This run uses the IHP SG13G2 PDK with a modified .lib file. The gates' delay, capacitance and power values were changed, so the results differ from those of the original IHP SG13G2. The other PDK files (.lef, .gds, wire RC) are unchanged.

==> src/rtl/wb_sched_pkg.sv <==
// Shared definitions for the register-file writeback scheduler:
// writeback mux source codes, FSM state encoding and the stack-pointer init target.
package wb_sched_pkg;

  typedef enum logic [3:0] {
    WB_ALU   = 4'b0000,
    WB_MDR   = 4'b0001,
    WB_HI    = 4'b0010,
    WB_LO    = 4'b0011,
    WB_K227  = 4'b0100,
    WB_ZERO  = 4'b0101,
    WB_ONE   = 4'b0110,
    WB_SHIFT = 4'b0111,
    WB_LUI   = 4'b1000
  } wb_src_e;

  typedef enum logic [0:0] {
    ST_INIT = 1'b0,
    ST_RUN  = 1'b1
  } state_e;

  localparam int SP_INIT_REG = 29;

  // MDR (0001) belongs to the load path, so the control unit may not request it.
  function automatic logic cu_sel_legal(input logic [3:0] sel);
    return (sel <= 4'(WB_LUI)) && (sel != 4'(WB_MDR));
  endfunction

endpackage

==> src/rtl/wb_sched_if.sv <==
// Request and writeback-port bundle between the two requesters and the scheduler.
interface wb_sched_if #(
  parameter int REG_AW = 5,
  parameter int SEL_W  = 4
);
  logic              cu_valid;
  logic              cu_ready;
  logic [SEL_W-1:0]  cu_sel;
  logic [REG_AW-1:0] cu_dst;
  logic              ld_valid;
  logic              ld_ready;
  logic [REG_AW-1:0] ld_dst;
  logic [SEL_W-1:0]  wb_sel;
  logic [REG_AW-1:0] wb_dst;
  logic              wb_we;
  logic              init_done;
  logic              sel_err;
  logic [1:0]        pend_cnt;

  modport master (
    output cu_valid, cu_sel, cu_dst, ld_valid, ld_dst,
    input  cu_ready, ld_ready, wb_sel, wb_dst, wb_we, init_done, sel_err, pend_cnt
  );

  modport slave (
    input  cu_valid, cu_sel, cu_dst, ld_valid, ld_dst,
    output cu_ready, ld_ready, wb_sel, wb_dst, wb_we, init_done, sel_err, pend_cnt
  );
endinterface

==> src/rtl/wb_hold_buf.sv <==
// One-entry holding register; it can be refilled in the same cycle its entry issues.
module wb_hold_buf #(
  parameter int W = 9
) (
  input  logic         clk,
  input  logic         reset_n,
  input  logic         push,
  input  logic [W-1:0] din,
  input  logic         issue,
  output logic         ready,
  output logic         valid,
  output logic [W-1:0] dout
);
  logic         valid_r;
  logic [W-1:0] data_r;

  assign ready = !valid_r || issue;
  assign valid = valid_r;
  assign dout  = data_r;

  // Entry capture on push, release on issue.
  always_ff @(posedge clk or negedge reset_n) begin
    if (!reset_n) begin
      valid_r <= 1'b0;
      data_r  <= '0;
    end else if (push) begin
      valid_r <= 1'b1;
      data_r  <= din;
    end else if (issue) begin
      valid_r <= 1'b0;
    end else begin
      valid_r <= valid_r;
    end
  end
endmodule

==> src/rtl/wb_sched.sv <==
// Writeback scheduler: arbitrates the control unit and load path onto the single
// register-file write port, after a one-time stack-pointer init write.
module wb_sched
  import wb_sched_pkg::*;
#(
  parameter int REG_AW     = 5,
  parameter int SEL_W      = 4,
  parameter bit INIT_EN    = 1'b1,
  parameter int INIT_REG   = SP_INIT_REG,
  parameter int STARVE_MAX = 2
) (
  input  logic       clk,
  input  logic       reset_n,
  wb_sched_if.slave  bus
);
  localparam int CW = (STARVE_MAX < 1) ? 1 : $clog2(STARVE_MAX + 1);
  localparam int BW = SEL_W + REG_AW;

  state_e            state_r, state_nxt;
  logic              run_s;
  logic              cu_push_s, ld_push_s, cu_rdy_s, ld_rdy_s;
  logic              cu_ready_s, ld_ready_s, cu_v_s, ld_v_s;
  logic [BW-1:0]     cu_q_s, ld_q_s;
  logic              cu_pick_s, ld_pick_s;
  logic [CW-1:0]     starve_r, starve_nxt;
  logic [SEL_W-1:0]  wb_sel_r;
  logic [REG_AW-1:0] wb_dst_r;
  logic              wb_we_r, init_done_r, sel_err_r;
  logic [1:0]        pend_cnt_r;
  logic              cu_nxt_s, ld_nxt_s;

  assign cu_ready_s = run_s && cu_rdy_s;
  assign ld_ready_s = run_s && ld_rdy_s;
  // Illegal selects still handshake but never enter the buffer.
  assign cu_push_s  = bus.cu_valid && cu_ready_s && cu_sel_legal(bus.cu_sel);
  assign ld_push_s  = bus.ld_valid && ld_ready_s;
  assign cu_nxt_s   = cu_push_s || (cu_v_s && !cu_pick_s);
  assign ld_nxt_s   = ld_push_s || (ld_v_s && !ld_pick_s);

  wb_hold_buf #(.W(BW)) u_cu_buf (
    .clk(clk), .reset_n(reset_n), .push(cu_push_s), .din({bus.cu_sel, bus.cu_dst}),
    .issue(cu_pick_s), .ready(cu_rdy_s), .valid(cu_v_s), .dout(cu_q_s)
  );

  wb_hold_buf #(.W(BW)) u_ld_buf (
    .clk(clk), .reset_n(reset_n), .push(ld_push_s), .din({SEL_W'(WB_MDR), bus.ld_dst}),
    .issue(ld_pick_s), .ready(ld_rdy_s), .valid(ld_v_s), .dout(ld_q_s)
  );

  // FSM state register.
  always_ff @(posedge clk or negedge reset_n) begin
    if (!reset_n) begin
      state_r <= ST_INIT;
    end else begin
      state_r <= state_nxt;
    end
  end

  // Next state and issue arbitration; loads win unless the control unit is starved.
  always_comb begin
    state_nxt  = state_r;
    run_s      = 1'b0;
    ld_pick_s  = 1'b0;
    cu_pick_s  = 1'b0;
    starve_nxt = starve_r;
    case (state_r)
      ST_INIT: begin
        state_nxt = ST_RUN;
      end
      ST_RUN: begin
        run_s = 1'b1;
        if (ld_v_s && !(cu_v_s && (starve_r == CW'(STARVE_MAX)))) begin
          ld_pick_s = 1'b1;
        end else if (cu_v_s) begin
          cu_pick_s = 1'b1;
        end else begin
          ld_pick_s = 1'b0;
        end
        if (cu_pick_s) begin
          starve_nxt = '0;
        end else if (cu_v_s) begin
          starve_nxt = starve_r + CW'(1);
        end else begin
          starve_nxt = starve_r;
        end
      end
      default: begin
        state_nxt = ST_INIT;
      end
    endcase
  end

  // Registered writeback port, status flags and starvation count.
  always_ff @(posedge clk or negedge reset_n) begin
    if (!reset_n) begin
      wb_sel_r    <= SEL_W'(WB_ZERO);
      wb_dst_r    <= '0;
      wb_we_r     <= 1'b0;
      init_done_r <= 1'b0;
      sel_err_r   <= 1'b0;
      pend_cnt_r  <= 2'd0;
      starve_r    <= '0;
    end else begin
      sel_err_r  <= bus.cu_valid && cu_ready_s && !cu_sel_legal(bus.cu_sel);
      pend_cnt_r <= {1'b0, cu_nxt_s} + {1'b0, ld_nxt_s};
      starve_r   <= starve_nxt;
      case (state_r)
        ST_INIT: begin
          init_done_r <= 1'b1;
          if (INIT_EN) begin
            wb_sel_r <= SEL_W'(WB_K227);
            wb_dst_r <= REG_AW'(INIT_REG);
            wb_we_r  <= 1'b1;
          end else begin
            wb_we_r  <= 1'b0;
          end
        end
        ST_RUN: begin
          // Destination 0 consumes the slot and moves the mux but never writes.
          if (ld_pick_s) begin
            {wb_sel_r, wb_dst_r} <= ld_q_s;
            wb_we_r <= (ld_q_s[REG_AW-1:0] != REG_AW'(0));
          end else if (cu_pick_s) begin
            {wb_sel_r, wb_dst_r} <= cu_q_s;
            wb_we_r <= (cu_q_s[REG_AW-1:0] != REG_AW'(0));
          end else begin
            wb_we_r <= 1'b0;
          end
        end
        default: begin
          wb_we_r <= 1'b0;
        end
      endcase
    end
  end

  assign bus.cu_ready  = cu_ready_s;
  assign bus.ld_ready  = ld_ready_s;
  assign bus.wb_sel    = wb_sel_r;
  assign bus.wb_dst    = wb_dst_r;
  assign bus.wb_we     = wb_we_r;
  assign bus.init_done = init_done_r;
  assign bus.sel_err   = sel_err_r;
  assign bus.pend_cnt  = pend_cnt_r;
endmodule

==> src/flat_wrapper.sv <==
// flat-port wrapper written by rule: the top's interface ports become plain ports
module wb_sched_flat import wb_sched_pkg::*;
#(
  parameter int REG_AW     = 5,
  parameter int SEL_W      = 4,
  parameter bit INIT_EN    = 1'b1,
  parameter int INIT_REG   = SP_INIT_REG,
  parameter int STARVE_MAX = 2
)
  (clk, reset_n, bus_cu_valid, bus_cu_sel, bus_cu_dst, bus_ld_valid, bus_ld_dst, bus_cu_ready, bus_ld_ready, bus_wb_sel, bus_wb_dst, bus_wb_we, bus_init_done, bus_sel_err, bus_pend_cnt);
  wb_sched_if #(.REG_AW(REG_AW), .SEL_W(SEL_W)) bus_i ();
  input  logic clk;
  input  logic reset_n;
  input wire logic [$bits(bus_i.cu_valid)-1:0] bus_cu_valid;
  input wire logic [$bits(bus_i.cu_sel)-1:0] bus_cu_sel;
  input wire logic [$bits(bus_i.cu_dst)-1:0] bus_cu_dst;
  input wire logic [$bits(bus_i.ld_valid)-1:0] bus_ld_valid;
  input wire logic [$bits(bus_i.ld_dst)-1:0] bus_ld_dst;
  output wire logic [$bits(bus_i.cu_ready)-1:0] bus_cu_ready;
  output wire logic [$bits(bus_i.ld_ready)-1:0] bus_ld_ready;
  output wire logic [$bits(bus_i.wb_sel)-1:0] bus_wb_sel;
  output wire logic [$bits(bus_i.wb_dst)-1:0] bus_wb_dst;
  output wire logic [$bits(bus_i.wb_we)-1:0] bus_wb_we;
  output wire logic [$bits(bus_i.init_done)-1:0] bus_init_done;
  output wire logic [$bits(bus_i.sel_err)-1:0] bus_sel_err;
  output wire logic [$bits(bus_i.pend_cnt)-1:0] bus_pend_cnt;
  assign bus_i.cu_valid = bus_cu_valid;
  assign bus_i.cu_sel = bus_cu_sel;
  assign bus_i.cu_dst = bus_cu_dst;
  assign bus_i.ld_valid = bus_ld_valid;
  assign bus_i.ld_dst = bus_ld_dst;
  assign bus_cu_ready = bus_i.cu_ready;
  assign bus_ld_ready = bus_i.ld_ready;
  assign bus_wb_sel = bus_i.wb_sel;
  assign bus_wb_dst = bus_i.wb_dst;
  assign bus_wb_we = bus_i.wb_we;
  assign bus_init_done = bus_i.init_done;
  assign bus_sel_err = bus_i.sel_err;
  assign bus_pend_cnt = bus_i.pend_cnt;
  wb_sched #(.REG_AW(REG_AW), .SEL_W(SEL_W), .INIT_EN(INIT_EN), .INIT_REG(INIT_REG), .STARVE_MAX(STARVE_MAX)) u_core (.clk(clk), .reset_n(reset_n), .bus(bus_i));
endmodule
==> config.mk <==
export PLATFORM = ihp-sg13g2
export DESIGN_NAME = wb_sched_flat
export DESIGN_NICKNAME = d
export VERILOG_FILES = /design/src/rtl/wb_sched_pkg.sv /design/src/rtl/wb_sched_if.sv /design/src/rtl/wb_hold_buf.sv /design/src/rtl/wb_sched.sv /design/src/flat_wrapper.sv
export SDC_FILE = /design/constraint.sdc
export NUM_CORES = 1
export LEC_CHECK = 0
export ABC_CLOCK_PERIOD_IN_PS = 4100
export BUFFER_PORTS_ARGS = -buffer_cell sg13g2_buf_2
export CAP_MARGIN = 10
export CORE_UTILIZATION = 52
export DETAILED_ROUTE_END_ITERATION = 12
export GPL_ROUTABILITY_DRIVEN = 0
export LIB_FILES = /design/modified/sg13g2_stdcell_typ_1p20V_25C.lib
export MAX_ROUTING_LAYER = Metal4
export PLACE_DENSITY_LB_ADDON = 0.25
export SLEW_MARGIN = 20
export SYNTH_ARGS = -nofsm -noshare
export SYNTH_HDL_FRONTEND = slang
export SYNTH_SLANG_ARGS = --single-unit
==> constraint.sdc <==
create_clock -name clk -period 4.1 [get_ports clk]
set_input_delay 0.41 -clock clk [delete_from_list [all_inputs] [get_ports clk]]
set_output_delay 0.41 -clock clk [all_outputs]
set_load 0.02 [all_outputs]
==> ihp-sg13g2_excerpts/config.mk <==
# From ihp-sg13g2/config.mk (excerpt)
# The design's config.mk overrides what is set with ?=.
export DONT_USE_CELLS += \
sg13g2_lgcp_1 \
sg13g2_sighold \
sg13g2_slgcp_1 \
sg13g2_dfrbp_2
export IO_PLACER_V ?= Metal2
export IO_PLACER_H ?= Metal3
export CORE_MARGIN ?= 17.5
export PLACE_DENSITY ?= 0.65
export MIN_ROUTING_LAYER    ?= Metal2
export MAX_ROUTING_LAYER    ?= Metal5
==> ihp-sg13g2_excerpts/tech.lef <==
# From ihp-sg13g2/lef/sg13g2_tech.lef (excerpt)
LAYER Metal1
  TYPE ROUTING ;
  DIRECTION HORIZONTAL ;
  PITCH 0.42 ;
  WIDTH 0.16 ;
END Metal1
LAYER Metal2
  TYPE ROUTING ;
  DIRECTION VERTICAL ;
  PITCH 0.48 ;
  WIDTH 0.20 ;
END Metal2
LAYER Metal3
  TYPE ROUTING ;
  DIRECTION HORIZONTAL ;
  PITCH 0.42 ;
  WIDTH 0.20 ;
END Metal3
LAYER Metal4
  TYPE ROUTING ;
  DIRECTION VERTICAL ;
  PITCH 0.48 ;
  WIDTH 0.20 ;
END Metal4
LAYER Metal5
  TYPE ROUTING ;
  DIRECTION HORIZONTAL ;
  PITCH 0.42 ;
  WIDTH 0.20 ;
END Metal5
# From ihp-sg13g2/lef/sg13g2_stdcell.lef (excerpt)
SITE CoreSite
  CLASS CORE ;
  SIZE 0.48 BY 3.78 ;
END CoreSite
==> ihp-sg13g2_excerpts/setRC.tcl <==
# From ihp-sg13g2/setRC.tcl (excerpt)
# kohm/um and pF/um, for estimates until the routed wires are extracted.
set_layer_rc -layer Metal2 -resistance 2.53519E-03 -capacitance 1.69121E-04
set_layer_rc -layer Metal3 -resistance 1.54329E-03 -capacitance 1.82832E-04
set_layer_rc -layer Metal4 -resistance 6.31424E-04 -capacitance 1.66454E-04
set_layer_rc -layer Metal5 -resistance 6.84051E-04 -capacitance 8.57431E-05
set_wire_rc -signal -resistance 2.07259E-03 -capacitance 1.73072E-04
set_wire_rc -clock -resistance 2.48603E-03 -capacitance 1.44812E-04
==> ihp-sg13g2_excerpts/modified/cells.lib <==
/* modified .lib: these are not the original PDK's values */
/* An excerpt, not the whole library; the values are the modified ones that the flow read. It holds,
   for a selection of cell families, the type with the most instances after synthesis (run 1). Some
   cells of the worst setup path after synthesis (run 1) are included. Delay tables are given for
   some arcs of that path, cut to the rows and columns near its slews and loads. Where several
   tables fit an arc's edges, the slowest sets its delay; tables that set no delay on this path are
   left out. Further tables are examples, with their first few index points only. Everything else is
   left out. */
/* /design/modified/sg13g2_stdcell_typ_1p20V_25C.lib (modified) */
library (sg13g2_stdcell_typ_1p20V_25C) {
  delay_model : table_lookup;
  capacitive_load_unit (1,pf);
  leakage_power_unit : "1pW";
  time_unit : "1ns";
  voltage_unit : "1V";
  nom_voltage : 1.2;
  power_lut_template (POWER_7x7ds1) {
    variable_1 : input_transition_time;
    variable_2 : total_output_net_capacitance;
  }
  lu_table_template (TIMING_DELAY_7x7ds1) {
    variable_1 : input_net_transition;
    variable_2 : total_output_net_capacitance;
  }
  power_lut_template (passive_POWER_7x1ds1) {
    variable_1 : input_transition_time;
  }
  cell (sg13g2_a22oi_1) {
    area : 10.8486;
    cell_leakage_power : 256.9;
    pin (Y) {
      direction : "output";
      function : "!((A1*A2)+(B1*B2))";
      timing () {
        related_pin : "A1";
        timing_sense : negative_unate;
        timing_type : combinational;
        cell_rise (TIMING_DELAY_7x7ds1) {
          index_1 ("0.0186, 0.0966");
          index_2 ("0.001, 0.0234, 0.039");
          values ( \
            "0.0573198, 0.196683, 0.292285", \
            "0.0869497, 0.231987, 0.327985" \
          );
        }
      }
      internal_power () {
        related_pin : "B2";
        rise_power (POWER_7x7ds1) {
          index_1 ("0.0186, 0.0966, 0.174");
          index_2 ("0.001, 0.0234");
          values ( \
            "0.00256344, 0.0028055", \
            "0.00230112, 0.00258151", \
            "0.00235303, 0.00256228" \
          );
        }
      }
    }
    pin (A1) {
      direction : "input";
      capacitance : 0.0036933;
      rise_capacitance : 0.00366588;
      fall_capacitance : 0.00372071;
    }
    pin (A2) {
      direction : "input";
      capacitance : 0.00368387;
      rise_capacitance : 0.003745;
      fall_capacitance : 0.00362275;
    }
    pin (B1) {
      direction : "input";
      capacitance : 0.00361507;
      rise_capacitance : 0.00377831;
      fall_capacitance : 0.00345183;
    }
    pin (B2) {
      direction : "input";
      capacitance : 0.00358831;
      rise_capacitance : 0.00366376;
      fall_capacitance : 0.00351288;
    }
  }
  cell (sg13g2_and2_1) {
    area : 9.072;
    cell_leakage_power : 170.636;
    pin (X) {
      direction : "output";
      function : "(A*B)";
      timing () {
        related_pin : "B";
        timing_sense : positive_unate;
        timing_type : combinational;
        cell_fall (TIMING_DELAY_7x7ds1) {
          index_1 ("0.0966, 0.174");
          index_2 ("0.001, 0.0234, 0.039");
          values ( \
            "0.110997, 0.176719, 0.216844", \
            "0.137783, 0.205042, 0.245303" \
          );
        }
      }
    }
    pin (A) {
      direction : "input";
      capacitance : 0.00233916;
      rise_capacitance : 0.00234082;
      fall_capacitance : 0.00233748;
    }
    pin (B) {
      direction : "input";
      capacitance : 0.00233323;
      rise_capacitance : 0.00238234;
      fall_capacitance : 0.00228412;
    }
  }
  cell (sg13g2_buf_8) {
    area : 23.5872;
    cell_leakage_power : 1226.06;
    pin (X) {
      direction : "output";
      function : "A";
      timing () {
        related_pin : "A";
        timing_sense : positive_unate;
        timing_type : combinational;
        cell_fall (TIMING_DELAY_7x7ds1) {
          index_1 ("0.0186, 0.0966");
          index_2 ("0.001, 0.1872, 0.312");
          values ( \
            "0.113473, 0.231451, 0.295744", \
            "0.180356, 0.300512, 0.364912" \
          );
        }
      }
    }
    pin (A) {
      direction : "input";
      capacitance : 0.00967933;
      rise_capacitance : 0.009841;
      fall_capacitance : 0.00951767;
    }
  }
  cell (sg13g2_dfrbpq_1) {
    area : 48.9888;
    cell_leakage_power : 541.147;
    pin (Q) {
      direction : "output";
      function : "IQ";
      timing () {
        related_pin : "CLK";
        timing_sense : non_unate;
        timing_type : rising_edge;
        cell_rise (TIMING_DELAY_7x7ds1) {
          index_1 ("0.0186, 0.0966");
          index_2 ("0.001, 0.0234, 0.039");
          values ( \
            "0.262604, 0.372214, 0.444985", \
            "0.325723, 0.436299, 0.509265" \
          );
        }
      }
    }
    pin (CLK) {
      direction : "input";
      capacitance : 0.00376676;
      rise_capacitance : 0.00403832;
      fall_capacitance : 0.00344995;
      internal_power () {
        rise_power (passive_POWER_7x1ds1) {
          index_1 ("0.0186, 0.0966, 0.174");
          values ( \
            "0.00850604, 0.00820859, 0.00822891" \
          );
        }
      }
    }
    pin (D) {
      direction : "input";
      capacitance : 0.00193068;
      rise_capacitance : 0.00191696;
      fall_capacitance : 0.00194442;
    }
    pin (RESET_B) {
      direction : "input";
      capacitance : 0.00691786;
      rise_capacitance : 0.00693136;
      fall_capacitance : 0.0069066;
    }
    ff (IQ,IQN) {
      clear : "RESET_B'";
      clocked_on : "CLK";
      next_state : "D";
    }
  }
  cell (sg13g2_inv_1) {
    area : 5.4432;
    cell_leakage_power : 108.996;
    pin (Y) {
      direction : "output";
      function : "!(A)";
      timing () {
        related_pin : "A";
        timing_sense : negative_unate;
        timing_type : combinational;
        cell_rise (TIMING_DELAY_7x7ds1) {
          index_1 ("0.0186, 0.0966, 0.174");
          index_2 ("0.001, 0.0234");
          values ( \
            "0.0215929, 0.0891417", \
            "0.0418251, 0.133748", \
            "0.0519323, 0.169082" \
          );
        }
      }
    }
    pin (A) {
      direction : "input";
      capacitance : 0.00381371;
      rise_capacitance : 0.00388254;
      fall_capacitance : 0.00374489;
    }
  }
  cell (sg13g2_mux2_1) {
    area : 18.144;
    cell_leakage_power : 229.095;
    pin (X) {
      direction : "output";
      function : "(!S*A0)+(S*A1)";
      timing () {
        related_pin : "S";
        timing_sense : negative_unate;
        timing_type : combinational;
        when : "(A0 * !A1)";
        cell_rise (TIMING_DELAY_7x7ds1) {
          index_1 ("0.0186, 0.0966");
          index_2 ("0.001, 0.0234");
          values ( \
            "0.212634, 0.340039", \
            "0.273908, 0.401505" \
          );
        }
        cell_fall (TIMING_DELAY_7x7ds1) {
          index_1 ("0.0186, 0.0966, 0.174");
          index_2 ("0.001, 0.0234");
          values ( \
            "0.255037, 0.376619", \
            "0.316465, 0.437914", \
            "0.355609, 0.476842" \
          );
        }
      }
      internal_power () {
        related_pin : "S";
        rise_power (POWER_7x7ds1) {
          index_1 ("0.0186, 0.0966");
          index_2 ("0.001, 0.0234");
          values ( \
            "0.011346, 0.0118217", \
            "0.0112318, 0.0116834" \
          );
        }
      }
    }
    pin (A0) {
      direction : "input";
      capacitance : 0.00294738;
      rise_capacitance : 0.00299239;
      fall_capacitance : 0.00290236;
    }
    pin (A1) {
      direction : "input";
      capacitance : 0.00305769;
      rise_capacitance : 0.00310251;
      fall_capacitance : 0.00301286;
    }
    pin (S) {
      direction : "input";
      capacitance : 0.00535333;
      rise_capacitance : 0.00540239;
      fall_capacitance : 0.00530427;
    }
  }
  cell (sg13g2_nand2_1) {
    area : 7.2576;
    cell_leakage_power : 76.3709;
    pin (Y) {
      direction : "output";
      function : "!(A*B)";
      timing () {
        related_pin : "A";
        timing_sense : negative_unate;
        timing_type : combinational;
        cell_rise (TIMING_DELAY_7x7ds1) {
          index_1 ("0.0186, 0.0966, 0.174");
          index_2 ("0.001, 0.0234");
          values ( \
            "0.0236267, 0.0903347", \
            "0.0454538, 0.134694", \
            "0.0563465, 0.16984" \
          );
        }
      }
    }
    pin (A) {
      direction : "input";
      capacitance : 0.00380943;
      rise_capacitance : 0.00386448;
      fall_capacitance : 0.00375437;
    }
    pin (B) {
      direction : "input";
      capacitance : 0.00393112;
      rise_capacitance : 0.00408676;
      fall_capacitance : 0.00377546;
    }
  }
  cell (sg13g2_nor2_1) {
    area : 7.2576;
    cell_leakage_power : 72.9727;
    pin (Y) {
      direction : "output";
      function : "!(A+B)";
      timing () {
        related_pin : "A";
        timing_sense : negative_unate;
        timing_type : combinational;
        cell_rise (TIMING_DELAY_7x7ds1) {
          index_1 ("0.0186, 0.0966, 0.174");
          index_2 ("0.001, 0.0234, 0.039");
          values ( \
            "0.0436258, 0.179834, 0.273204", \
            "0.068235, 0.212202, 0.305886", \
            "0.0816067, 0.240444, 0.335323" \
          );
        }
      }
    }
    pin (A) {
      direction : "input";
      capacitance : 0.0031319;
      rise_capacitance : 0.00310255;
      fall_capacitance : 0.00316126;
    }
    pin (B) {
      direction : "input";
      capacitance : 0.00300663;
      rise_capacitance : 0.00308255;
      fall_capacitance : 0.0029307;
    }
  }
  cell (sg13g2_o21ai_1) {
    area : 9.072;
    cell_leakage_power : 193.759;
    pin (Y) {
      direction : "output";
      function : "!((A1+A2)*B1)";
      timing () {
        related_pin : "A1";
        timing_sense : negative_unate;
        timing_type : combinational;
        cell_rise (TIMING_DELAY_7x7ds1) {
          index_1 ("0.0186, 0.0966, 0.174");
          index_2 ("0.001, 0.0234");
          values ( \
            "0.0675099, 0.225863", \
            "0.0963018, 0.258592", \
            "0.115023, 0.286603" \
          );
        }
      }
    }
    pin (A1) {
      direction : "input";
      capacitance : 0.00461902;
      rise_capacitance : 0.00474593;
      fall_capacitance : 0.00449212;
    }
    pin (A2) {
      direction : "input";
      capacitance : 0.00457662;
      rise_capacitance : 0.00483273;
      fall_capacitance : 0.00432051;
    }
    pin (B1) {
      direction : "input";
      capacitance : 0.00439719;
      rise_capacitance : 0.00452048;
      fall_capacitance : 0.00427391;
    }
  }
  cell (sg13g2_or4_1) {
    area : 14.5152;
    cell_leakage_power : 198.574;
    pin (X) {
      direction : "output";
      function : "(A+B+C+D)";
      timing () {
        related_pin : "A";
        timing_sense : positive_unate;
        timing_type : combinational;
        cell_rise (TIMING_DELAY_7x7ds1) {
          index_1 ("0.0186, 0.0966");
          index_2 ("0.001, 0.0234");
          values ( \
            "0.113484, 0.230481", \
            "0.185858, 0.302598" \
          );
        }
      }
    }
    pin (A) {
      direction : "input";
      capacitance : 0.00289839;
      rise_capacitance : 0.00291314;
      fall_capacitance : 0.00288364;
    }
    pin (B) {
      direction : "input";
      capacitance : 0.00279681;
      rise_capacitance : 0.00283612;
      fall_capacitance : 0.00275751;
    }
    pin (C) {
      direction : "input";
      capacitance : 0.00276012;
      rise_capacitance : 0.00281721;
      fall_capacitance : 0.00270303;
    }
    pin (D) {
      direction : "input";
      capacitance : 0.00266816;
      rise_capacitance : 0.00278496;
      fall_capacitance : 0.00255137;
    }
  }
  cell (sg13g2_tiehi) {
    area : 7.2576;
    cell_leakage_power : 70.26;
    pin (L_HI) {
      direction : "output";
      function : "1";
    }
  }
  cell (sg13g2_xor2_1) {
    area : 14.5152;
    cell_leakage_power : 221.78;
    pin (X) {
      direction : "output";
      function : "(A^B)";
      timing () {
        related_pin : "A";
        timing_sense : non_unate;
        timing_type : combinational;
        cell_rise (TIMING_DELAY_7x7ds1) {
          index_1 ("0.0186, 0.0966, 0.174");
          index_2 ("0.001, 0.0234, 0.039");
          values ( \
            "0.10512, 0.341294, 0.503049", \
            "0.156338, 0.400543, 0.562824", \
            "0.187682, 0.450418, 0.614058" \
          );
        }
      }
    }
    pin (A) {
      direction : "input";
      capacitance : 0.00672197;
      rise_capacitance : 0.00680197;
      fall_capacitance : 0.00664195;
    }
    pin (B) {
      direction : "input";
      capacitance : 0.00600866;
      rise_capacitance : 0.00610362;
      fall_capacitance : 0.00591371;
    }
  }
}
(results with the modified .lib)
# Yosys cells after proc, flatten, opt, wreduce, memory -nomap -nowiden
# Index checks and enable logic that the tools add are counted.
# Widths: inputs -> output; s select.
# word_totals
reg_bits	34
input_bits	18
out_inout_bits	16
elab_cells	68
# classes
addsub	2
magnitude_cmp	1
n_eq_ne	3
muxes	22
bitwise	1
reduce_logical	27
# ops
operator	n
$mux 1	13
$logic_and 1x1->1	11
$mux 5	2
$pmux 5 s2	1
$reduce_bool 5->1	2
$mux 4	2
$pmux 4 s2	1
$logic_not 1->1	6
$reduce_bool 2->1	3
$le 4x4->1 const B	1
$logic_or 1x1->1	4
$mux 2	2
$ne 4x1->1 const B	1
$ne 3x3->1 const B	1
$add 1x1->2	1
$add 2x1->2 const B	1
$eq 2x2->1 const B	1
$pmux 1 s2	1
$reduce_and 2->1	1
$not 1->1	1

# Depth between registers and ports, before layout
# Gate-level depths: netlist (run 1).
# logic_depth
ltp_word	13
ltp_mapped	6
depth_no_buf	4

# Cells and area by module
# Synthesis (run 1) repeated with hierarchy kept, for this count alone.
# unflattened
hier_cells	144
area_unflattened_um2	3066.0
# by_module_without_submodules
module	instances	cells_each	area_per_inst_um2	seq_area_each_um2
wb_sched	1	100	1632.6	832.8
wb_hold_buf	2	22	716.7	489.9

# Worst setup path before layout (run 1)
# No wires, ideal clock.
# synth_timing
path_type	input-to-reg
start	input bus_cu_sel[1]
end	register u_core.u_cu_buf.data_r[0] (netlist: u_core.u_cu_buf.dout[0])
setup_ns	0.211
t_arrival_ns	1.383
setup_slack_ns	2.507
cell_stages	5
n_path_buf	1
cell_sequence	nor2_1 > mux2_1 > and2_1 > buf_8 > mux2_1
# synth_via
elab_chain_cells	3
elab_cells_between_ends	4
classes_between	order compare (1); eq/ne (1); reduce/logical (2)
# synth_rtl
element	line_no	text
from (decl)	flat_wrapper.sv:15	input wire logic [$bits(bus_i.cu_sel)-1:0] bus_cu_sel;
$le 4x4->1 / $ne 4x1->1 (equally long branches)	wb_sched_pkg.sv:26	return (sel <= 4'(WB_LUI)) && (sel != 4'(WB_MDR));
$logic_and 1x1->1 (*)	wb_sched_pkg.sv:26	
$logic_and 1x1->1 (*)	wb_sched.sv:35	assign cu_push_s = bus.cu_valid && cu_ready_s && cu_sel_legal(bus.cu_sel);
to (signal assigned)	wb_hold_buf.sv:28	data_r <= din;
to (decl)	wb_hold_buf.sv:15	logic [W-1:0] data_r;
# Mark *: on every way between the ends. The rest lies on a longest branch, timed or not.
# A chain may end at the register's enable or synchronous reset.

# Final worst setup path (run 1)
# layout_timing
start	register u_core.state_r
end	output bus_cu_ready
# layout_via
elab_chain_cells	3
elab_cells_between_ends	4
classes_between	mux (2); reduce/logical (2)
# layout_rtl
element	line_no	text
from (decl)	wb_sched.sv:19	state_e state_r, state_nxt;
from (signal assigned)	wb_sched.sv:55	state_r <= state_nxt;
$mux 1	wb_sched.sv:66	case (state_r)
$logic_or 1x1->1	wb_hold_buf.sv:17	assign ready = !valid_r || issue;
$logic_and 1x1->1 (*)	wb_sched.sv:32	assign cu_ready_s = run_s && cu_rdy_s;
to (decl)	flat_wrapper.sv:19	output wire logic [$bits(bus_i.cu_ready)-1:0] bus_cu_ready;
# Marked as above.

# Cells and area after synthesis (run 1), for the excerpt's cell types
# synth_cells_by_type
cell_type	n	total_area_um2
dfrbpq_1	34	1665.6
mux2_1	15	272.2
inv_1	15	81.6
a22oi_1	9	97.6
nand2_1	9	65.3
o21ai_1	5	45.4
nor2_1	4	29.0
and2_1	3	27.2
buf_8	2	47.2
or4_1	2	29.0
xor2_1	2	29.0
tiehi	1	7.3
other types (11)	30	303.0
all cells	131	2699.5

# Worst setup path after synthesis (run 1), arc by arc
# No wires, ideal clock.
# synth_path_start
path_type	input-to-reg
input_arrival_ns	0.4100
# synth_arcs
cell_type	pins	edge_in_out	in_slew_ns	output_load_pF	arc_delay_ns
nor2_1	A->Y	fall->rise	0.0000	0.0054	0.0642
mux2_1	S->X	rise->fall	0.0631	0.0125	0.3525
and2_1	B->X	fall->fall	0.1137	0.0095	0.1420
buf_8	A->X	fall->fall	0.0480	0.0424	0.1651
mux2_1	S->X	fall->rise	0.0580	0.0019	0.2488
# synth_path_end
t_arrival_ns	1.3826
required_time_ns	3.8894
setup_slack_ns	2.5068

(results with the modified .lib)
==> metrics.txt, run 1 <==
measured slew at the worst slew-check pin 0.627 ns; tap cells 0; area delta synth->final 16.4%; initial core utilization 55.5%; Worst Path Required 3.69 ns; std cell rows 18; Post CTS Setup Buffer Count 0; Leak 153 nW; DRC viols 0; Setup crit end kind output port; Worst Path Max Fanout 8; largest net degree at the start of global routing 9; Die Footprint 11500 sq um; via count 1053; Metal2 usage 12.8%; hold depth 4; Fillers 259; Final Routed Wirelength 4.27 mm; synthesis warning total 1; CTS Buffer Depth 2; crit path cell chain buf_1, inv_1, a21o_1, a21oi_1, buf_2; # IOs 34; Initial DRT Pass Iterations 4; final core utilization 64.6%; antenna violations before repair 0; CTS Buf Count 9; Worst EP arrival 1.88 ns; crit path time final 2.29 ns; CORE AREA 4870 sq um; vias per cell 5.82; CP max stage cell dfrbpq_1; DP HPWL 3.35 mm; HP Start bus_cu_valid; clk sinks 34; CTS tree built; hold buffers post-CTS 0; Antenna diodes 0; Yosys top cell by area dfrbpq_1; top area cells in the synthesized netlist dfrbpq_1, mux2_1, a22oi_1; Fin. Hold Viols 0; Critical path origin u_core.state_r$_DFF_PN0_; Worst Path Buf+Inv 3; RSZ-0062 raised after global routing false; Synth Flop Type dfrbpq_1; fin crit share 55.8%; first-pass GRT wire length 6.91 mm; CP top delay family buffers and inverters; WHS 0.271 ns; DIE HEIGHT 107 um; final cell count without fillers 181; Worst R2R Setup Slack 2.18 ns; Post-Place Cells 166; Synth Register Bits 34; htree depth 3; Final Slew Violations 0; GRT Util Overall 7.88%; worst setup path category reg -> out; WHS Endpoint u_core.bus.sel_err$_DFF_PN0_; startpoint types flop; drt wl/cell 23.6 um; port bufs 33; maximum vdd ir drop 0.00153 V; Starting DRT DRC Count 41; Reg-to-Reg Start u_core.u_ld_buf.valid$_DFFE_PN0P_; worst clock skew 0.00384 ns; GR Util Metal3 10.1%; share of cells above drive strength 1 23.2%; post-route ant nets 0; Worst Hold Class in -> reg; GRT busiest layer Metal2; Fin Setup TNS 0 ns; endpoints failing setup 0; top cell type's share of synthesized area 61.7%; Final #Nets 195; Mean Syn Cell Area 20.6 sq um; sequential share of the synthesized area 61.7%; vias in the first global route 1207; max-fanout violation count 0; fmax 437 MHz; post-synth net total 149; Worst R2R Path Depth 4; Worst-path clk slew 0.08 ns; gr ovfl total 0; Syn Inst Count 131; Cell variety after synth 23; mapped cell area 2700 sq um; Post-CTS Resized 0; worst stage delay on the critical path 0.35 ns; worst-skew pair later-pin latency 0.45 ns; root buffer cell buf_4; Metal4 Use GR 0%; status completed; maxcap violations 0; PwrDens 258 nW/um^2; FF-to-FF End u_core.u_ld_buf.dout[2]$_DFFE_PN0P_; Die Wd 107 um; slew margin rel. 75.0%
[how the worst max path moves through the flow]
stage	slack (ns)	end	cells past startpoint
floorplan	2.51	u_core.u_cu_buf.dout[0]$_DFFE_PN0P_	5
global placement	2.04	u_core.bus.wb_sel[2]$_DFFE_PN1P_	3
detailed placement	1.96	u_core.bus.wb_sel[2]$_DFFE_PN1P_	3
CTS	1.80	bus_cu_ready	5
global route	1.66	bus_cu_ready	5
finish	1.81	bus_cu_ready	5
[synthesized netlist by cell type, types with 2 or more instances]
library cell  number
mux2_1            15
nand2_1            9
buf_1              2
or4_1              2
buf_8              2
nor3_1             3
nor2_1             4
a21o_1             7
and2_1             3
dfrbpq_1          34
a21oi_1            7
inv_1             15
a22oi_1            9
o21ai_1            5
nand2b_1           5
xor2_1             2
[report_power, final]
group | switching [mW] | total (mW) | internal (mW)
combinational | 0.0910 | 0.179 | 0.0875
clock | 0.0902 | 0.166 | 0.0758
sequential | 0.0421 | 0.467 | 0.425
total | 0.223 | 0.812 | 0.589
[cell type report]
cell class	count	area, sq um	area share, %
Multi-Input combinational cell	76	875	27.8
Tie cell	1	7.26	0.231
Clock inverter	6	32.7	1.04
Inverter	15	81.6	2.60
Clock buffer	9	131	4.16
Sequential cell	34	1670	53.0
Timing Repair Buffer	40	350	11.1
[layout by cell type (no fill, tap or decap)]
| cell type | Yosys | final |
|---|---|---|
| and2_1 | 3 | 3 |
| nand2_1 | 9 | 9 |
| dfrbpq_1 | 34 | 34 |
| tiehi | 1 | 1 |
| mux2_1 | 15 | 15 |
| and3_1 | 1 | 1 |
| a22oi_1 | 9 | 9 |
| nand2b_1 | 5 | 5 |
| nand4_1 | 1 | 1 |
| nor3_1 | 3 | 3 |
| or4_1 | 2 | 2 |
| nand3b_1 | 1 | 1 |
| a21o_1 | 7 | 7 |
| inv_1 | 15 | 21 |
| o21ai_1 | 5 | 5 |
| nor2b_1 | 1 | 1 |
| nand3_1 | 1 | 1 |
| xor2_1 | 2 | 2 |
| buf_2 | 1 | 33 |
| buf_1 | 2 | 7 |
| buf_4 | 0 | 9 |
| nor2_1 | 4 | 4 |
| a21oi_1 | 7 | 7 |
[flip-flops by register name (all words and copies together), names as in the netlist]
signal                 flops
u_core.bus.init_done       1
u_core.u_cu_buf.dout       9
u_core.bus.sel_err         1
u_core.bus.wb_sel          4
u_core.bus.pend_cnt        2
u_core.state_r             1
u_core.u_ld_buf.valid      1
u_core.u_cu_buf.valid      1
u_core.bus.wb_dst          5
u_core.u_ld_buf.dout       6
u_core.starve_r            2
u_core.bus.wb_we           1
[per-stage QoR]
step / cell area [sq um] / worst slack (ns) / power [mW]
finish: 3140 / 1.81 / 0.812
global route: 3140 / 1.66 / 0.857
CTS: 3140 / 1.80 / 0.819
detailed placement: 2980 / 1.96 / 0.655
global placement: 2980 / 2.04 / 0.650
floorplan: 2700 / 2.51 / 0.593
[cell families after synthesis]
kind of cell	count (synthesis)	synth area share [%]
simple gates	31	10.3
xor+xnor	2	1.08
mux	15	10.1
compound gates	28	10.9
buf+inv	20	5.65
flops	34	61.7
other cells	1	0.269
[metal layers]
metal   routed length [um]  vias up
Metal2                2090      471
Metal3                2130       15
Metal1                   -      567
Metal5                   0        -
Metal4                  53        0
[worst reg2reg max path: stages (launching register included)]
cell and delay [ns]:
dfrbpq_1 0.50, buf_1 0.33, inv_1 0.07, o21ai_1 0.36, mux2_1 0.46
No activity file was read; power rests on OpenSTA's default activity.
==> inputs of run 2 (changes only) <==
- ABC_CLOCK_PERIOD_IN_PS: 4100 -> 2370
- clock period: 4.1 -> 2.37 ns (I/O delays scaled with it)
(results with the modified .lib)
==> run 2 against run 1 <==
- setup slack worse by 1.5 ns
- clock power up 77%
- first-iteration DRC count is 32% higher
- cell count is 1.1% higher
- power rose by 74%
- sequential share of layout area fell by 0.24 points
- clock skew up 0.0056 ns
- utilization is 0.30 points higher
- wire length up 7.7%
- sequential power is 73% higher
- clock-buffer cell count unchanged
- design area is 0.46% higher
==> metrics.txt, run 2 (synthesized netlist as in run 1, its figures left out) <==
vias in the first global route 1186; Die Wd 107 um; CORE AREA 4870 sq um; CTS Buf Count 9; Worst Hold Class in -> reg; fmax 493 MHz; via count 1073; crit path time final 2.03 ns; drt wl/cell 25.1 um; worst stage delay on the critical path 0.47 ns; fin crit share 85.6%; endpoints failing setup 0; CTS Buffer Depth 2; gr ovfl total 0; tap cells 0; Final #Nets 197; max-fanout violation count 0; maximum vdd ir drop 0.00489 V; Worst Path Max Fanout 8; FF/Latch Area 1670 sq um; startpoint types flop; port bufs 33; hold buffers post-CTS 0; highest-count cells in the layout ignoring fill and taps dfrbpq_1, buf_2, inv_1; Worst-path clk slew 0.08 ns; Post-Place Cells 168; vias per cell 5.86; area of the multi-input gates 875 sq um; RSZ-0062 raised after global routing false; most common cell after layout, fill and taps aside dfrbpq_1; DRC viols 0; worst-skew pair later-pin latency 0.46 ns; area delta synth->final 16.9%; status completed; Antenna diodes 0; PwrDens 448 nW/um^2; std cell rows 18; worst setup path category reg -> out; CP max stage cell dfrbpq_1; clk sinks 34; slew margin rel. 74.8%; crit path cell chain buf_1, nand3_1, a21oi_1, buf_2; # IOs 34; post-route ant nets 0; Initial DRT Pass Iterations 4; Fin Setup TNS 0 ns; Worst EP arrival 1.79 ns; Post-CTS Resized 0; maxcap violations 0; worst clock skew 0.00941 ns; measured slew at the worst slew-check pin 0.632 ns; Final Slew Violations 0; DIE HEIGHT 107 um; Fin. Hold Viols 0; Die Footprint 11500 sq um; Setup crit end kind output port; antenna violations before repair 0; Post CTS Setup Buffer Count 0; DP HPWL 3.57 mm; largest net degree at the start of global routing 9; Fillers 247; final cell count without fillers 183; share of cells above drive strength 1 23.0%; Leak 153 nW; first-pass GRT wire length 7.24 mm; Final Routed Wirelength 4.60 mm; root buffer cell buf_4; CTS tree built; initial core utilization 55.5%; htree depth 3; Largest register FFs 9; GRT Util Overall 8.42%; Starting DRT DRC Count 54; Worst Path Required 2.13 ns
## run 2: changes by cell type in the layout (fill, tap and decap cells not counted)
cell   before  now
buf_1       7    9
## run 2: metal layers
metal / wire length (um) / GRT usage [%]
Metal5: 0 / -
Metal4: 67 / 0
Metal3: 2120 / 10.1
Metal2: 2410 / 14.7
## run 2: final timing paths
check	startpoint	to	slack (ns)	depth (start not counted)
min in group asynchronous	reset_n	u_core.u_ld_buf.dout[1]$_DFFE_PN0P_	0.27	1
worst min register to register	u_core.bus.wb_dst[3]$_DFFE_PN0P_	u_core.bus.wb_dst[3]$_DFFE_PN0P_	0.50	1
worst max register to register	u_core.u_cu_buf.valid$_DFFE_PN0P_	u_core.u_ld_buf.dout[3]$_DFFE_PN0P_	0.48	3
max in group asynchronous	reset_n	u_core.bus.wb_we$_DFF_PN0_	1.23	3
worst max-delay path	u_core.u_ld_buf.valid$_DFFE_PN0P_	bus_ld_ready	0.34	4
worst min-delay path	bus_cu_valid	u_core.bus.sel_err$_DFF_PN0_	0.09	4
## run 2: cell type report
class / instances / area share [%]
Inverter: 15 / 2.59
Timing Repair Buffer: 42 / 11.6
Clock inverter: 6 / 1.03
Clock buffer: 9 / 4.14
Sequential cell: 34 / 52.8
Multi-Input combinational cell: 76 / 27.7
Tie cell: 1 / 0.230
## run 2: critical path: cells and delay by family (launching register included)
kind            cells  cell delay [ns]
buf+inv             2             0.55
flops               1             0.47
simple gates        1             0.19
compound gates      1             0.13
## run 2: stage by stage
step	setup WS [ns]	power, mW	cell area, sq um	hold WS [ns]	utilization [%]
floorplan	0.827	1.03	2700	0.400	-
global placement	0.675	1.12	2990	0.431	61.5
detailed placement	0.539	1.14	2990	0.464	61.5
CTS	0.324	1.43	3160	0.0799	64.9
global route	0.198	1.49	3160	0.0789	64.9
finish	0.341	1.42	3160	0.0946	64.9
## run 2: power by group
group,switching (mW),total [mW],internal (mW)
Clock,0.161,0.293,0.131
Sequential,0.0732,0.809,0.735
Combinational,0.162,0.314,0.152
Total,0.397,1.42,1.02
==> inputs of run 3 (changes only) <==
- PLACE_DENSITY: default -> 0.75
- PLACE_DENSITY_LB_ADDON: 0.25 -> default
(results with the modified .lib)
==> run 3 against run 2 <==
- combinational power about the same
- critical path depth unchanged
- register-to-register slack improved by 0.09 ns
- sequential share of layout area stayed put
==> metrics.txt, run 3 (synthesized netlist as in run 1, its figures left out) <==
CTS tree built; Die Wd 107 um; RSZ-0062 raised after global routing false; DP Area 2990 sq um; Post-Place Cells 168; # IOs 34; gr ovfl total 0; drt wl/cell 24.1 um; Starting DRT DRC Count 52; endpoints failing setup 0; vias in the first global route 1152; area delta synth->final 16.9%; CP max stage cell dfrbpq_1; measured slew at the worst slew-check pin 0.631 ns; Fin Setup TNS 0 ns; HP Start bus_cu_valid; Worst EP arrival 1.70 ns; DIE HEIGHT 107 um; post-route ant nets 0; Final #Nets 197; Post-CTS Resized 0; status completed; Initial DRT Pass Iterations 4; Largest register FFs 9; worst setup path category reg -> out; final cell count without fillers 183; maximum vdd ir drop 0.00282 V; PnR Total Power 1.41 mW; CORE AREA 4870 sq um; WHS Endpoint u_core.bus.sel_err$_DFF_PN0_; std cell rows 18; setup ws final 0.438 ns; DRC viols 0; fmax 518 MHz; first-pass GRT wire length 7.01 mm; hold depth 4; Fillers 239; slew margin rel. 74.8%; final core utilization 64.9%; worst clock skew 0.00941 ns; Leak 156 nW; Final Slew Violations 0; WHS 0.108 ns; vias per cell 5.66; Metal4 Use GR 0%; Worst R2R Setup Slack 0.57 ns; crit path cell chain nand3b_1, a21o_1, a21oi_1, buf_2; max-fanout violation count 0; Setup crit end kind output port; PwrDens 446 nW/um^2; GRT Util Overall 8.08%; dpl ws 0.619 ns; htree depth 3; tap cells 0; initial core utilization 55.5%; Reg-to-Reg Start u_core.u_cu_buf.valid$_DFFE_PN0P_; CTS Buffer Depth 2; Post CTS Setup Buffer Count 0; root buffer cell buf_4; Antenna diodes 0; port bufs 33; via count 1036; Fin. Hold Viols 0; Worst Path Max Fanout 8; maxcap violations 0; GR Util Metal3 9.19%; post-route cell area 3160 sq um; Final Routed Wirelength 4.40 mm; Worst-path clk slew 0.09 ns; startpoint types flop; FF-to-FF End u_core.u_ld_buf.dout[2]$_DFFE_PN0P_; antenna violations before repair 0; Worst Path Required 2.13 ns; highest-count cells in the layout ignoring fill and taps dfrbpq_1, buf_2, inv_1; Metal2 usage 14.7%; largest net degree at the start of global routing 9; most common cell after layout, fill and taps aside dfrbpq_1; worst-skew pair later-pin latency 0.44 ns; crit path time final 1.93 ns; fin crit share 81.5%; clk sinks 34; CTS Buf Count 9; Die Footprint 11500 sq um; share of cells above drive strength 1 23.0%; worst stage delay on the critical path 0.47 ns; Worst Hold Class in -> reg; hold buffers post-CTS 0; GRT busiest layer Metal2; DP HPWL 3.56 mm; Worst R2R Path Depth 3
-- run 3: metal layers --
metal | share of wire, % | routed length, um | vias up
Metal1 | - | - | 574
Metal2 | 54 | 2400 | 450
Metal3 | 45 | 1960 | 12
Metal4 | 1.0 | 45 | 0
Metal5 | 0 | 0 | -
-- run 3: worst max-delay path by stage --
stage | startpoint | endpoint | depth (start not counted)
4_1_cts | u_core.state_r$_DFF_PN0_ | bus_ld_ready | 4
3_3_place_gp | u_core.u_cu_buf.valid$_DFFE_PN0P_ | u_core.u_ld_buf.dout[0]$_DFFE_PN0P_ | 3
3_5_place_dp | u_core.u_cu_buf.valid$_DFFE_PN0P_ | u_core.u_ld_buf.dout[4]$_DFFE_PN0P_ | 3
5_1_grt | u_core.u_cu_buf.valid$_DFFE_PN0P_ | bus_cu_ready | 4
6_report | u_core.u_cu_buf.valid$_DFFE_PN0P_ | bus_cu_ready | 4
2_1_floorplan | u_core.u_cu_buf.valid$_DFFE_PN0P_ | u_core.u_ld_buf.dout[3]$_DFFE_PN0P_ | 3
-- run 3: critical path: cells and delay by family (launching register included) --
| kind | cells | cell delay, ns |
|---|---|---|
| AO/OA/AOI/OAI | 2 | 0.30 |
| buffers and inverters | 1 | 0.21 |
| flip-flops | 1 | 0.47 |
| AND/OR/NAND/NOR | 1 | 0.28 |
-- run 3: layout make-up --
type,count,area [sq um],area share [%]
Timing Repair Buffer,42,365,11.6
Inverter,15,81.6,2.59
Clock buffer,9,131,4.14
Tie cell,1,7.26,0.230
Sequential cell,34,1670,52.8
Clock inverter,6,32.7,1.03
Multi-Input combinational cell,76,875,27.7
-- run 3: where the power goes --
group / switching (mW) / internal (mW)
clock: 0.157 / 0.131
sequential: 0.0721 / 0.736
combinational: 0.160 / 0.152
